**config.mk**
```make
export PLATFORM = ihp-sg13g2
export DESIGN_NAME = serial_word_cmp_ctrl
export DESIGN_NICKNAME = d
export VERILOG_FILES = /design/src/rtl/cmp_pkg.sv /design/src/rtl/nib_cmp.sv /design/src/rtl/serial_word_cmp_ctrl.sv
export SDC_FILE = /design/constraint.sdc
export NUM_CORES = 1
export LEC_CHECK = 0
export CAP_MARGIN = 30
export CELL_PAD_IN_SITES_DETAIL_PLACEMENT = 0
export CELL_PAD_IN_SITES_GLOBAL_PLACEMENT = 1
export CORE_MARGIN = 25
export CORE_UTILIZATION = 50
export CTS_BUF_LIST = sg13g2_buf_4
export DETAILED_ROUTE_END_ITERATION = 8
export DONT_BUFFER_PORTS = 1
export HOLD_SLACK_MARGIN = 0.12
export PLACE_DENSITY = 0.84
export SLEW_MARGIN = 20
export SYNTH_ARGS = -nofsm -noshare
export SYNTH_HDL_FRONTEND = slang
export SYNTH_SLANG_ARGS = --single-unit
```
**constraint.sdc**
```tcl
create_clock -name clk -period 1.3 [get_ports clk]
set_input_delay 0.39 -clock clk [delete_from_list [all_inputs] [get_ports clk]]
set_output_delay 0.39 -clock clk [all_outputs]
set_load 0.1 [all_outputs]
```
**src/rtl/cmp_pkg.sv**
```systemverilog
// Shared result encoding and FSM state type for the serial word comparator.
package cmp_pkg;
  localparam logic [1:0] CMP_LT = 2'd0;
  localparam logic [1:0] CMP_GT = 2'd1;
  localparam logic [1:0] CMP_EQ = 2'd2;

  typedef enum logic {
    ST_IDLE = 1'b0,
    ST_CMP  = 1'b1
  } state_e;
endpackage

```
**src/rtl/nib_cmp.sv**
```systemverilog
// Combinational 4-bit unsigned magnitude compare using the cmp_pkg encoding.
module nib_cmp
  import cmp_pkg::*;
(
  input  logic [3:0] x,
  input  logic [3:0] y,
  output logic [1:0] r
);
  always_comb begin
    if (x > y)      r = CMP_GT;
    else if (x < y) r = CMP_LT;
    else            r = CMP_EQ;
  end
endmodule

```
**src/rtl/serial_word_cmp_ctrl.sv**
```systemverilog
// Sequences a wide compare through one nibble comparator, MSB first, stopping early.
// Optional macro SERIAL_CMP_SIGNED_EN: two's-complement operands.
module serial_word_cmp_ctrl
  import cmp_pkg::*;
#(
  parameter  int NIBBLES = 4,
  localparam int W       = 4 * NIBBLES,
  localparam int CW      = $clog2(NIBBLES + 1),
  localparam int IW      = (NIBBLES > 1) ? $clog2(NIBBLES) : 1
) (
  input  logic          clk,
  input  logic          rst_n,
  input  logic          start,
  input  logic [W-1:0]  a,
  input  logic [W-1:0]  b,
  output logic          busy,
  output logic          done,
  output logic [1:0]    result,
  output logic [CW-1:0] ncmp
);
  state_e        state_q, state_d;
  logic [W-1:0]  sa_q, sa_d, sb_q, sb_d;
  logic [IW-1:0] idx_q, idx_d;
  logic [CW-1:0] cnt_q, cnt_d;
  logic [1:0]    result_q, result_d;
  logic [CW-1:0] ncmp_q, ncmp_d;
  logic          done_q, done_d;

  logic [3:0] nx, ny;
  logic [1:0] nr;

  always_comb begin
    nx = sa_q[W-1 -: 4];
    ny = sb_q[W-1 -: 4];
`ifdef SERIAL_CMP_SIGNED_EN
    // Flipping both sign bits on the top nibble turns signed order into unsigned order.
    if (cnt_q == '0) begin
      nx[3] = ~nx[3];
      ny[3] = ~ny[3];
    end
`endif
  end

  nib_cmp u_nib_cmp (
    .x (nx),
    .y (ny),
    .r (nr)
  );

  always_comb begin
    state_d  = state_q;
    sa_d     = sa_q;
    sb_d     = sb_q;
    idx_d    = idx_q;
    cnt_d    = cnt_q;
    result_d = result_q;
    ncmp_d   = ncmp_q;
    done_d   = 1'b0;
    case (state_q)
      ST_IDLE: begin
        if (start) begin
          sa_d    = a;
          sb_d    = b;
          idx_d   = IW'(NIBBLES - 1);
          cnt_d   = '0;
          state_d = ST_CMP;
        end
      end
      ST_CMP: begin
        if (nr != CMP_EQ) begin
          result_d = nr;
          ncmp_d   = cnt_q + CW'(1);
          done_d   = 1'b1;
          state_d  = ST_IDLE;
        end else if (idx_q == '0) begin
          result_d = CMP_EQ;
          ncmp_d   = CW'(NIBBLES);
          done_d   = 1'b1;
          state_d  = ST_IDLE;
        end else begin
          sa_d  = sa_q << 4;
          sb_d  = sb_q << 4;
          idx_d = idx_q - IW'(1);
          cnt_d = cnt_q + CW'(1);
        end
      end
      default: state_d = ST_IDLE;
    endcase
  end

  always_ff @(posedge clk or negedge rst_n) begin
    if (!rst_n) begin
      state_q  <= ST_IDLE;
      sa_q     <= '0;
      sb_q     <= '0;
      idx_q    <= '0;
      cnt_q    <= '0;
      result_q <= CMP_EQ;
      ncmp_q   <= '0;
      done_q   <= 1'b0;
    end else begin
      state_q  <= state_d;
      sa_q     <= sa_d;
      sb_q     <= sb_d;
      idx_q    <= idx_d;
      cnt_q    <= cnt_d;
      result_q <= result_d;
      ncmp_q   <= ncmp_d;
      done_q   <= done_d;
    end
  end

  assign busy   = (state_q == ST_CMP);
  assign done   = done_q;
  assign result = result_q;
  assign ncmp   = ncmp_q;
endmodule

```
; Word-level counts from Yosys, hierarchy flattened
; Cells that the tools add are included.
[classes]
muxes = 29
bitwise_logic = 1
add_sub_neg = 2
reduce_logical = 4
n_lt_le_gt_ge = 2
eq_ne = 4
[op_table]
columns = operator, count
row1 = $mux 16, 6
row2 = $pmux 16 s2, 2
row3 = $mux 3, 5
row4 = $mux 2, 7
row5 = $ne 2x2->1 const B, 4
row6 = $mux 1, 6
row7 = $pmux 3 s2, 1
row8 = $gt 4x4->1, 1
row9 = $lt 4x4->1, 1
row10 = $pmux 2 s2, 1
row11 = $add 3x1->3 const B, 1
row12 = $reduce_and 3->1, 1
row13 = $logic_not 2->1, 1
row14 = $pmux 1 s2, 1
row15 = $reduce_and 2->1, 1
row16 = $reduce_bool 2->1, 1
row17 = $sub 2x1->2 const B, 1
row18 = $not 1->1, 1
[word_totals]
output_inout_bits = 7
input_bits = 35
word_cells = 50
regBits = 44

; Logic depth before layout (Yosys ltp)
; Gate-level depths: netlist of the first run.
[depth]
ltp_word = 6
mapped_depth = 7
mapped_depth_nobuf = 5

; By module
; From an unflattened synthesis of the first run, not the netlist that was laid out.
[hier_totals]
cells_unflattened = 244
hier_area_um2 = 4035.2
[modules_own_cells]
columns = module, cells_each, seq_area_each_um2, area_each_um2, instances
row1 = serial_word_cmp_ctrl, 229, 2155.5, 3891.8, 1
row2 = nib_cmp, 15, 0.0, 143.3, 1

; Worst setup path after synthesis of the first run
; OpenSTA, ideal clock, no wires.
[synth_timing]
kind = flip-flop to flip-flop
start = register state_q (netlist: busy)
end = register sb_q[15]
arrival_ns = 1.088
setup_slack_ns = 0.074
synth_period_minus_slack_ns = 1.226
required_time_ns = 1.162
path_stages_with_launch = 7
setup_ns = 0.138
cell_sequence = dfrbpq_1 o21ai_1 nor2_2 buf_8 nor2_2 buf_8 a221oi_1
[synth_via]
elab_chain_len = 3
word_cells_on_any_way = 6
cone_classes = eq/ne (3) / mux (1) / bitwise (1) / reduce/logical (1)
[synth_lines]
columns = element, line_no
row1 = "start, declared", serial_word_cmp_ctrl.sv:21  ; state_e state_q, state_d;
row2 = "start signal, assigned", serial_word_cmp_ctrl.sv:102  ; state_q <= state_d;
row3 = $not 1->1, n/a
row4 = $ne 2x2->1 (no line), n/a
row5 = $reduce_and 3->1 (no line), n/a
row6 = "end signal, assigned", serial_word_cmp_ctrl.sv:95  ; sb_q <= '0;
row7 = "end signal, assigned", serial_word_cmp_ctrl.sv:104  ; sb_q <= sb_d;
row8 = "end, declared", serial_word_cmp_ctrl.sv:22  ; logic [W-1:0] sa_q, sa_d, sb_q, sb_d;
; Several ways; a longest one is shown, not always the timed one.
; A chain may end at the register's enable or synchronous reset.

; Worst setup path after layout of the first run
[layout_timing]
start = register sa_q[15]
end = register sb_q[4]
[layout_via]
elab_chain_len = 6
word_cells_on_any_way = 7
cone_classes = order compare (2) / eq/ne (2) / mux (2) / reduce/logical (1)
[layout_lines]
columns = element, line_no
row1 = "start, declared", serial_word_cmp_ctrl.sv:22
row2 = "start signal, assigned", serial_word_cmp_ctrl.sv:94  ; sa_q <= '0;
row3 = "start signal, assigned", serial_word_cmp_ctrl.sv:103  ; sa_q <= sa_d;
row4 = $lt 4x4->1, nib_cmp.sv:11  ; else if (x < y) r = CMP_LT;
row5 = $mux 2, nib_cmp.sv:11
row6 = $mux 2 (*), nib_cmp.sv:10  ; if (x > y) r = CMP_GT;
row7 = $ne 2x2->1 (*), serial_word_cmp_ctrl.sv:70  ; if (nr != CMP_EQ) begin
row8 = $ne 2x2->1 (no line) (*), n/a
row9 = $reduce_and 3->1 (no line) (*), n/a
; Mark *: on every way between the ends. The rest lies on a longest branch, timed or not.

==> results.cfg, run 1 <==
[outcome]
status = finished, final reports clean

[timing]
drv_fanout = 0
period_needed_ns = 1.18
report.final.slew_viol_count = 0
fin_setup_tns_ns = 0
whs_ns = 0.259
min_period_over_period_pct = 90.5
hold_viol_final = 0
rsz0062_at_grt = no
setup_viol = 0
worst-slew-pin-transition_ns = 0.445
fmax_mhz = 850
finClkSkew_ns = 0.00646
slew_headroom_pct = 82.3

[critical_path]
path_max_fanout = 7
crit_top_cell = nor2_2
slowest_stage = dfrbpq_1
ff2ff_setup_slack_ns = 0.12
arrival_ns = 1.26
cp_cell_sequence = xnor2_1, nand4_1, nor2_2, nor2_2, buf_1, a221oi_1
start_kind = flop
reg2regPathDepth = 6
slowest_delay_ns = 0.22
worstReg2RegEnd = sb_q[4]
worst-setup-path-type = flop to flop
cp.required_ns = 1.38
rr_startpoint = sa_q[15]
cp-end-kind = flop

[flow_run]
drv_cap = 0

[clock_network]
cts_buffers = 9
path_clk_slew_ns = 0.05
cts_tree = done
clk_latency_ns = 0.23
cts-root-buf = buf_4
h-tree-depth = 3
postCtsHoldBufs = 0
cts_buffer_depth = 2
cts_sinks = 44

[detailed_routing]
avgRoutedWirePerCell_um = 27.7
vias = 1508
ant_nets = 0
dr.pass1.iters = 4
vias_per_cell = 6.28
drtIter0Drc = 91
wirelength_um = 6660
drcViolationCount = 0

[global_routing]
grt_pass1_wl_um = 10400
overflow = 0
grt_usage_pct = 5.34
grt_pass1_vias = 1599
antenna_found_initial = 0
grt_max_degree = 45

[floorplan]
coreArea_mm2 = 0.00707
start_util_pct = 51.9
pin_count = 42
floorplan.die.height_um = 136
tap_cells = 0
placementRows = 22
dieArea_mm2 = 0.0184
die_w_um = 136

[power]
power_mw = 4.45
peakVddDrop_mv = 11.0
p_per_area_mw_per_mm2 = 1140
power_leakage_nw = 213

[placement]
io_buffer_count = 0
dp.cells = 224
placed_area_mm2 = 0.00372
finalWeightedCongestion = 0.502
hpwl_um = 5090

[layout]
area_growth_pct = 6.33
finalNonFillerCells = 240
nets = 273
final_area_mm2 = 0.00390
layout-drive-gt1-share_pct = 9.17
num_antenna_cells = 0

[synthesis]
syn_area_per_cell_um2 = 17.4
syn_inst = 211
synth_area_mm2 = 0.00367
ys_seq_elements = 44
synth.distinct_cells = 21
synth_nets = 246
yosysSeqAreaShare_pct = 58.8
yosysWarnings = 1
synthFlopType = dfrbpq_1

[worst_hold_path]
hold_path_class = input port to asynchronous set/reset pin
cell families (layout without fill, tap and decap cells):
logic type / after synthesis / after routing / synth area share (%)
and+or+nand+nor: 61 / 61 / 12.8
AOI/OAI and AO/OA: 46 / 46 / 15.3
muxes: 2 / 2 / 0.990
DFF: 44 / 44 / 58.8
xor gates and xnor gates: 6 / 6 / 2.38
buffers and inverters: 52 / 81 / 9.75
power by group:
group | total (mW) | switching (mW) | internal (mW)
sequential | 2.95 | 0.394 | 2.56
clock | 0.556 | 0.293 | 0.263
combinational | 0.947 | 0.563 | 0.384
total | 4.45 | 1.25 | 3.20
cell type report:
type | count | area (um^2)
inverter | 42 | 229
clock inverter | 4 | 21.8
sequential | 44 | 2160
clock buffer | 9 | 131
fill | 405 | 3170
multi-input combinational | 115 | 1150
timing repair buffer | 26 | 207
registers in the layout, summed over array words and instances, names as in the netlist:
register	flops
sa_q	16
sb_q	16
cnt_q	3
ncmp	3
idx_q	2
result	2
busy	1
done	1
placed cells by master (no fill, tap or decap), drive strengths merged:
| cell | n |
|---|---|
| and2 | 1 |
| nor2 | 30 |
| nand4 | 1 |
| inv | 46 |
| nor2b | 2 |
| xor2 | 2 |
| dfrbpq | 44 |
| mux2 | 2 |
| nand2 | 21 |
| nor3 | 2 |
| nand2b | 3 |
| or2 | 1 |
| a221oi | 25 |
| a22oi | 4 |
| xnor2 | 4 |
| buf | 35 |
| o21ai | 16 |
| a21oi | 1 |
how the worst max path moves through the flow:
stage	start	endpoint	slack [ns]	cells after the start
after floorplan	busy	sb_q[15]	0.07	6
after global placement	sa_q[15]	sa_q[12]	0.14	6
after detailed placement	sa_q[15]	sb_q[6]	0.07	6
after CTS	busy	busy	0.03	1
after global routing	sa_q[12]	ncmp[1]	0.005	6
final	sa_q[15]	sb_q[4]	0.12	6
metrics by stage:
step	worst slack (ns)	utilization, %
after detailed placement	0.0704	52.6
final	0.124	55.2
after floorplan	0.0737	-
after global routing	0.00460	55.2
after global placement	0.138	52.6
after CTS	0.0251	54.8
routing by layer:
| layer | GRT usage, % | wire length, um | vias to the layer above |
|---|---|---|---|
| Metal5 | 0 | 0 | - |
| Metal3 | 8.34 | 2920 | 27 |
| Metal4 | 0 | 104 | 0 |
| Metal1 | - | - | 791 |
| Metal2 | 13.6 | 3630 | 690 |
what timing repair did:
action	CTS	global route
resized for setup	0	5
setup endpoints to repair	0	27
setup buffers	0	3
worst max-delay path: cells and delay by family (launching register included):
| family | cells | cell delay, ns |
|---|---|---|
| compound gates | 1 | 0.15 |
| simple gates | 3 | 0.42 |
| xor+xnor | 1 | 0.11 |
| buf+inv | 1 | 0.13 |
| flops | 1 | 0.22 |
Yosys cell counts (3+ instances only):
library cell  number  area, um^2
buf_1              3        21.8
nand2b_1           3        27.2
nor2_1            28         203
buf_8              3        70.8
a221oi_1          25         363
o21ai_1           16         145
inv_1             42         229
xnor2_1            4        58.1
dfrbpq_1          44        2160
buf_2              4        36.3
a22oi_1            4        43.4
nand2_1           21         152
Power figures use the tool's default switching activity.
==> inputs of run 2 (changes only) <==
CORE_MARGIN = unset   (was 25)
==> run 2 against run 1 <==
First-iteration DRC count down 6.6%. Worst setup slack worse by 0.031 ns. Critical path depth unchanged. Clock power about the same. Final cell count down 2.5%. Sequential share of layout area up 0.79 points. Hold slack worse by 0.0033 ns. Utilization down 0.82 points. Clock skew down 0.00066 ns. Clock-buffer cell count unchanged. Combinational power down 6.3%. Critical endpoint is now sa_q[5]. Highest routed layer unchanged.
==> results.cfg, run 2 (synthesis results as in run 1) <==
[detailed_routing]
avgRoutedWirePerCell_um = 25.7
drcViolationCount = 0
drtIter0Drc = 85
wirelength_um = 6030
ant_nets = 0
dr.pass1.iters = 4
vias_per_cell = 6.09
vias = 1426
wl_metal2_um = 3220
wl_metal4_um = 51
wl_metal3_um = 2750

[timing]
setup_viol = 0
rsz0062_at_grt = no
final.setup.worst_slack_ns = 0.0928
hold_viol_final = 0
report.final.slew_viol_count = 0
finClkSkew_ns = 0.00580
fin_setup_tns_ns = 0
drv_fanout = 0
slew_headroom_pct = 82.6
fmax_mhz = 828
worst-slew-pin-transition_ns = 0.436
min_period_over_period_pct = 92.9
period_needed_ns = 1.21

[power]
power_leakage_nw = 215
power_frac_comb_pct = 20.2
pwr-share-seq_pct = 67.2
swShare_pct = 27.8
p_clk_share_pct = 12.6
peakVddDrop_mv = 3.85
switchingPower_mw = 1.22
p_per_area_mw_per_mm2 = 1140
p_int_mw = 3.17

[global_routing]
grt_usage_pct = 6.24
overflow = 0
grt_pass1_vias = 1579
antenna_found_initial = 0
grt_max_degree = 45
grt_pass1_wl_um = 9810

[critical_path]
worst-setup-path-type = flop to flop
endpoint = sa_q[5]
start_kind = flop
cp.required_ns = 1.39
path_max_fanout = 8
worstReg2RegEnd = sa_q[5]
rr_startpoint = sa_q[15]
arrival_ns = 1.30
reg2regPathDepth = 6
ff2ff_setup_slack_ns = 0.09
crit_start = sa_q[15]
cp-end-kind = flop

[placement]
io_buffer_count = 0
pre_cts_ws_ns = 0.111
finalWeightedCongestion = 0.502
hpwl_um = 4650

[clock_network]
cts_tree = done
cts_buffers = 9
cts_setup_buffers = 0
clk_latency_ns = 0.22
cts_buffer_depth = 2
cts_sinks = 44
h-tree-depth = 3
cts-root-buf = buf_4
path_clk_slew_ns = 0.05

[floorplan]
pin_count = 42
placementRows = 22
coreArea_mm2 = 0.00707
start_util_pct = 51.9
tap_cells = 0
floorplan.die.height_um = 121
die_w_um = 121
dieArea_mm2 = 0.0146

[layout]
area_growth_pct = 4.75
largest_registers = sa_q: 16 flops, sb_q: 16 flops
final_common_cell = inv_1
layout-drive-gt1-share_pct = 5.98
nets = 267
num_antenna_cells = 0
utilization_pct = 54.4
layout_common_cells = 46 x inv_1, 44 x dfrbpq_1, 28 x nor2_1

[outcome]
status = finished, final reports clean

[flow_run]
drv_cap = 0

[worst_hold_path]
hold_path_class = input port to asynchronous set/reset pin
## run 2: critical path: stages, from the launching register on
cell      delay, ns
dfrbpq_1       0.23
xnor2_1        0.11
nand4_1        0.20
nor2_2         0.11
buf_2          0.13
buf_1          0.17
a221oi_1       0.12
## run 2: metal layers
layer	vias up	part of all wire (%)	track usage [%]
Metal1	776	-	-
Metal4	0	0.85	0
Metal3	17	46	9.91
Metal5	-	0	0
Metal2	633	53	15.7
## run 2: what timing repair did
item | CTS | global route
gates resized for setup | 0 | 1
hold buffers | 0 | 0
endpoints found under the hold margin | 0 | 0
setup endpoints to repair | 0 | 1
## run 2: metrics by stage
step | power, mW | std cells | cell area (um^2) | hold WS (ns)
final | 4.39 | 234 | 3840 | 0.256
after global routing | 4.63 | 234 | 3840 | 0.236
after CTS | 4.42 | 234 | 3840 | 0.249
after detailed placement | 3.86 | 221 | 3690 | 0.288
after global placement | 3.81 | 221 | 3690 | 0.282
after floorplan | 3.66 | 211 | 3670 | 0.272
## run 2: how the worst min path moves through the flow
stage	end	slack (ns)	cells after the start
after global placement	sa_q[4]	0.28	2
after detailed placement	sa_q[2]	0.29	2
after global routing	sb_q[1]	0.24	2
final	sa_q[2]	0.26	0
after CTS	sb_q[1]	0.25	2
after floorplan	sa_q[0]	0.27	2
## run 2: cell type report
| class | instances | area, um^2 |
|---|---|---|
| fillers | 409 | 3220 |
| flip-flops and latches | 44 | 2160 |
| multi-input cells | 115 | 1150 |
| inverters | 42 | 229 |
| repair buffers | 20 | 151 |
| clock buffers | 9 | 131 |
| clock inverters | 4 | 21.8 |
## run 2: power groups by stage
stage	registers (mW)	clock network, mW	logic [mW]
after global placement	2.97	0	0.845
after global routing	3.00	0.616	1.02
after CTS	2.96	0.570	0.889
after floorplan	2.96	0	0.701
final	2.95	0.555	0.887
after detailed placement	2.98	0	0.882
==> inputs of run 3 (changes only) <==
ABC_AREA = 1   (was unset)
CAP_MARGIN = 20   (was 30)
==> run 3 against run 2 <==
Sequential power up 6%. Register-to-register slack better by 0.12 ns. Critical path depth down 5. Via count up 24%. Sequential share of layout area down 7.6 points. Synthesized area up 15%. Final area up 16%. Non-clock buffer count up 10. Sequential cell count unchanged. Fmax up 2.8%. Worst setup slack better by 0.033 ns. Highest routed layer unchanged.
==> results.cfg, run 3 <==
[power]
power_leakage_nw = 234
p_clk_share_pct = 10.8
power_frac_comb_pct = 28.6
swShare_pct = 30.6
p_int_mw = 3.57
p_per_area_mw_per_mm2 = 1160
pwr-share-seq_pct = 60.6
peakVddDrop_mv = 15.8
switchingPower_mw = 1.58

[clock_network]
postCtsHoldBufs = 0
clk_latency_ns = 0.22
cts_sinks = 44
cts-root-buf = buf_4
h-tree-depth = 3
cts_resized = 0
cts_tree = done
path_clk_slew_ns = 0.05
cts_buffer_depth = 2
cts_buffers = 9
cts_setup_buffers = 0

[detailed_routing]
drtIter0Drc = 82
dr.pass1.iters = 4
drcViolationCount = 0
wirelength_um = 6770
wl_metal2_um = 3540
wl_metal3_um = 3170
vias_per_cell = 5.76
ant_nets = 0
avgRoutedWirePerCell_um = 22.1
wl_metal4_um = 62
vias = 1767

[layout]
layout-drive-gt1-share_pct = 10.1
num_antenna_cells = 0
nets = 340
final_common_cell = nand2_1
largest_registers = sa_q: 16 flops, sb_q: 16 flops
area_growth_pct = 5.24
final_area_mm2 = 0.00445
utilization_pct = 56.1
nFillCells = 465
layout_common_cells = 68 x nand2_1, 43 x dfrbpq_1, 41 x nand2b_1

[critical_path]
rr_startpoint = sa_q[13]
slowest_delay_ns = 0.37
crit_start = busy
path_buf_inv = 1
worst-setup-path-type = flop to output port
cp.required_ns = 0.91
path_max_fanout = 4
cp-end-kind = output port
start_kind = flop
slowest_stage = buf_1
arrival_ns = 0.78
cp_cell_sequence = buf_1
critical_path.top_delay_family = buffers and inverters

[timing]
whs_ns = 0.264
rsz0062_at_grt = no
report.final.slew_viol_count = 0
fin_setup_tns_ns = 0
period_needed_ns = 1.17
min_period_over_period_pct = 90.3
setup_viol = 0
worst-slew-pin-transition_ns = 0.466
drv_fanout = 0
fmax_mhz = 851
slew_headroom_pct = 81.4
finClkSkew_ns = 0.00398
hold_viol_final = 0

[synthesis]
synth_area_mm2 = 0.00423
synth.most_common_cell = nand2_1
yosysTopAreaCellShare_pct = 51.0
yosysTopAreaCell = dfrbpq_1
yosysSeqAreaShare_pct = 51.0
yosysWarnings = 1
synth_area_leaders = dfrbpq_1 51%, nand2_1 12%, nand2b_1 8.8%, nand3_1 8.4%, o21ai_1 6.4%
ys_top_cells_by_count = 68 x nand2_1, 44 x dfrbpq_1, 41 x nand2b_1
syn_area_per_cell_um2 = 15.1
synth_nets = 315
ys_seq_elements = 44
syn_inst = 280
synthFlopType = dfrbpq_1
synth.distinct_cells = 21

[floorplan]
pin_count = 42
coreArea_mm2 = 0.00793
start_util_pct = 53.3
dieArea_mm2 = 0.0161
die_w_um = 127
tap_cells = 0
floorplan.die.height_um = 127
placementRows = 23

[placement]
placed_area_mm2 = 0.00429
io_buffer_count = 0
finalWeightedCongestion = 0.503
hpwl_um = 5110

[global_routing]
grt_max_degree = 45
grt_usage_pct = 6.25
antenna_found_initial = 0
overflow = 0
grt_pass1_vias = 1919
grt_pass1_wl_um = 11300

[worst_hold_path]
hold_path_class = input port to asynchronous set/reset pin

[flow_run]
drv_cap = 0

[outcome]
status = finished, final reports clean
==> run 3: cell count changes in the layout (fill, tap and decap cells not counted), sizes merged, moves of 10 or more <==
cell,before,now
a221oi,25,0
nor2,30,7
o21ai,16,30
inv,46,17
nand2b,3,51
nand2,21,69
buf,29,39
nand3,0,39
==> run 3: through the flow <==
stage | setup slack [ns] | power, mW | cells
after floorplan | 0.127 | 4.31 | 280
after global placement | 0.177 | 4.60 | 294
after detailed placement | 0.160 | 4.63 | 294
after CTS | 0.104 | 5.19 | 307
after global routing | 0.0350 | 5.49 | 307
final | 0.126 | 5.14 | 307
==> run 3: worst paths after layout <==
check	endpoint	depth (start not counted)	slack (ns)
max in group asynchronous	sa_q[7]	0	1.00
min reg2reg	sb_q[3]	2	0.30
max reg2reg	sb_q[6]	9	0.21
max	busy	1	0.13
min in group clk	sa_q[0]	2	0.27
min	cnt_q[2]	0	0.26
==> run 3: per-layer routing <==
layer | global-route usage [%] | share of wire (%) | vias to the layer above
Metal5 | 0 | 0 | -
Metal4 | 0 | 0.92 | 0
Metal3 | 10.3 | 47 | 16
Metal2 | 15.3 | 52 | 765
Metal1 | - | - | 986
==> run 3: logic make-up after synthesis <==
family / after synthesis / synth area share (%)
xor+xnor: 5 / 1.72
simple gates: 168 / 34.3
buf+inv: 29 / 5.58
compound gates: 34 / 7.43
flops: 44 / 51.0
==> run 3: power by group through the flow <==
stage               clock (mW)  combinational [mW]  sequential [mW]
floorplan                    0                1.16             3.15
global placement             0                1.46             3.14
detailed placement           0                1.48             3.14
CTS                      0.572                1.49             3.13
global route             0.631                1.69             3.17
finish                   0.557                1.47             3.12
==> run 3: area by class of cell <==
class | instances | area (um^2) | area share, %
Multi-Input combinational cell | 207 | 1830 | 41.2
Inverter | 13 | 72.6 | 1.63
Timing Repair Buffer | 30 | 230 | 5.18
Clock buffer | 9 | 131 | 2.94
Clock inverter | 4 | 21.8 | 0.490
Sequential cell | 44 | 2160 | 48.5
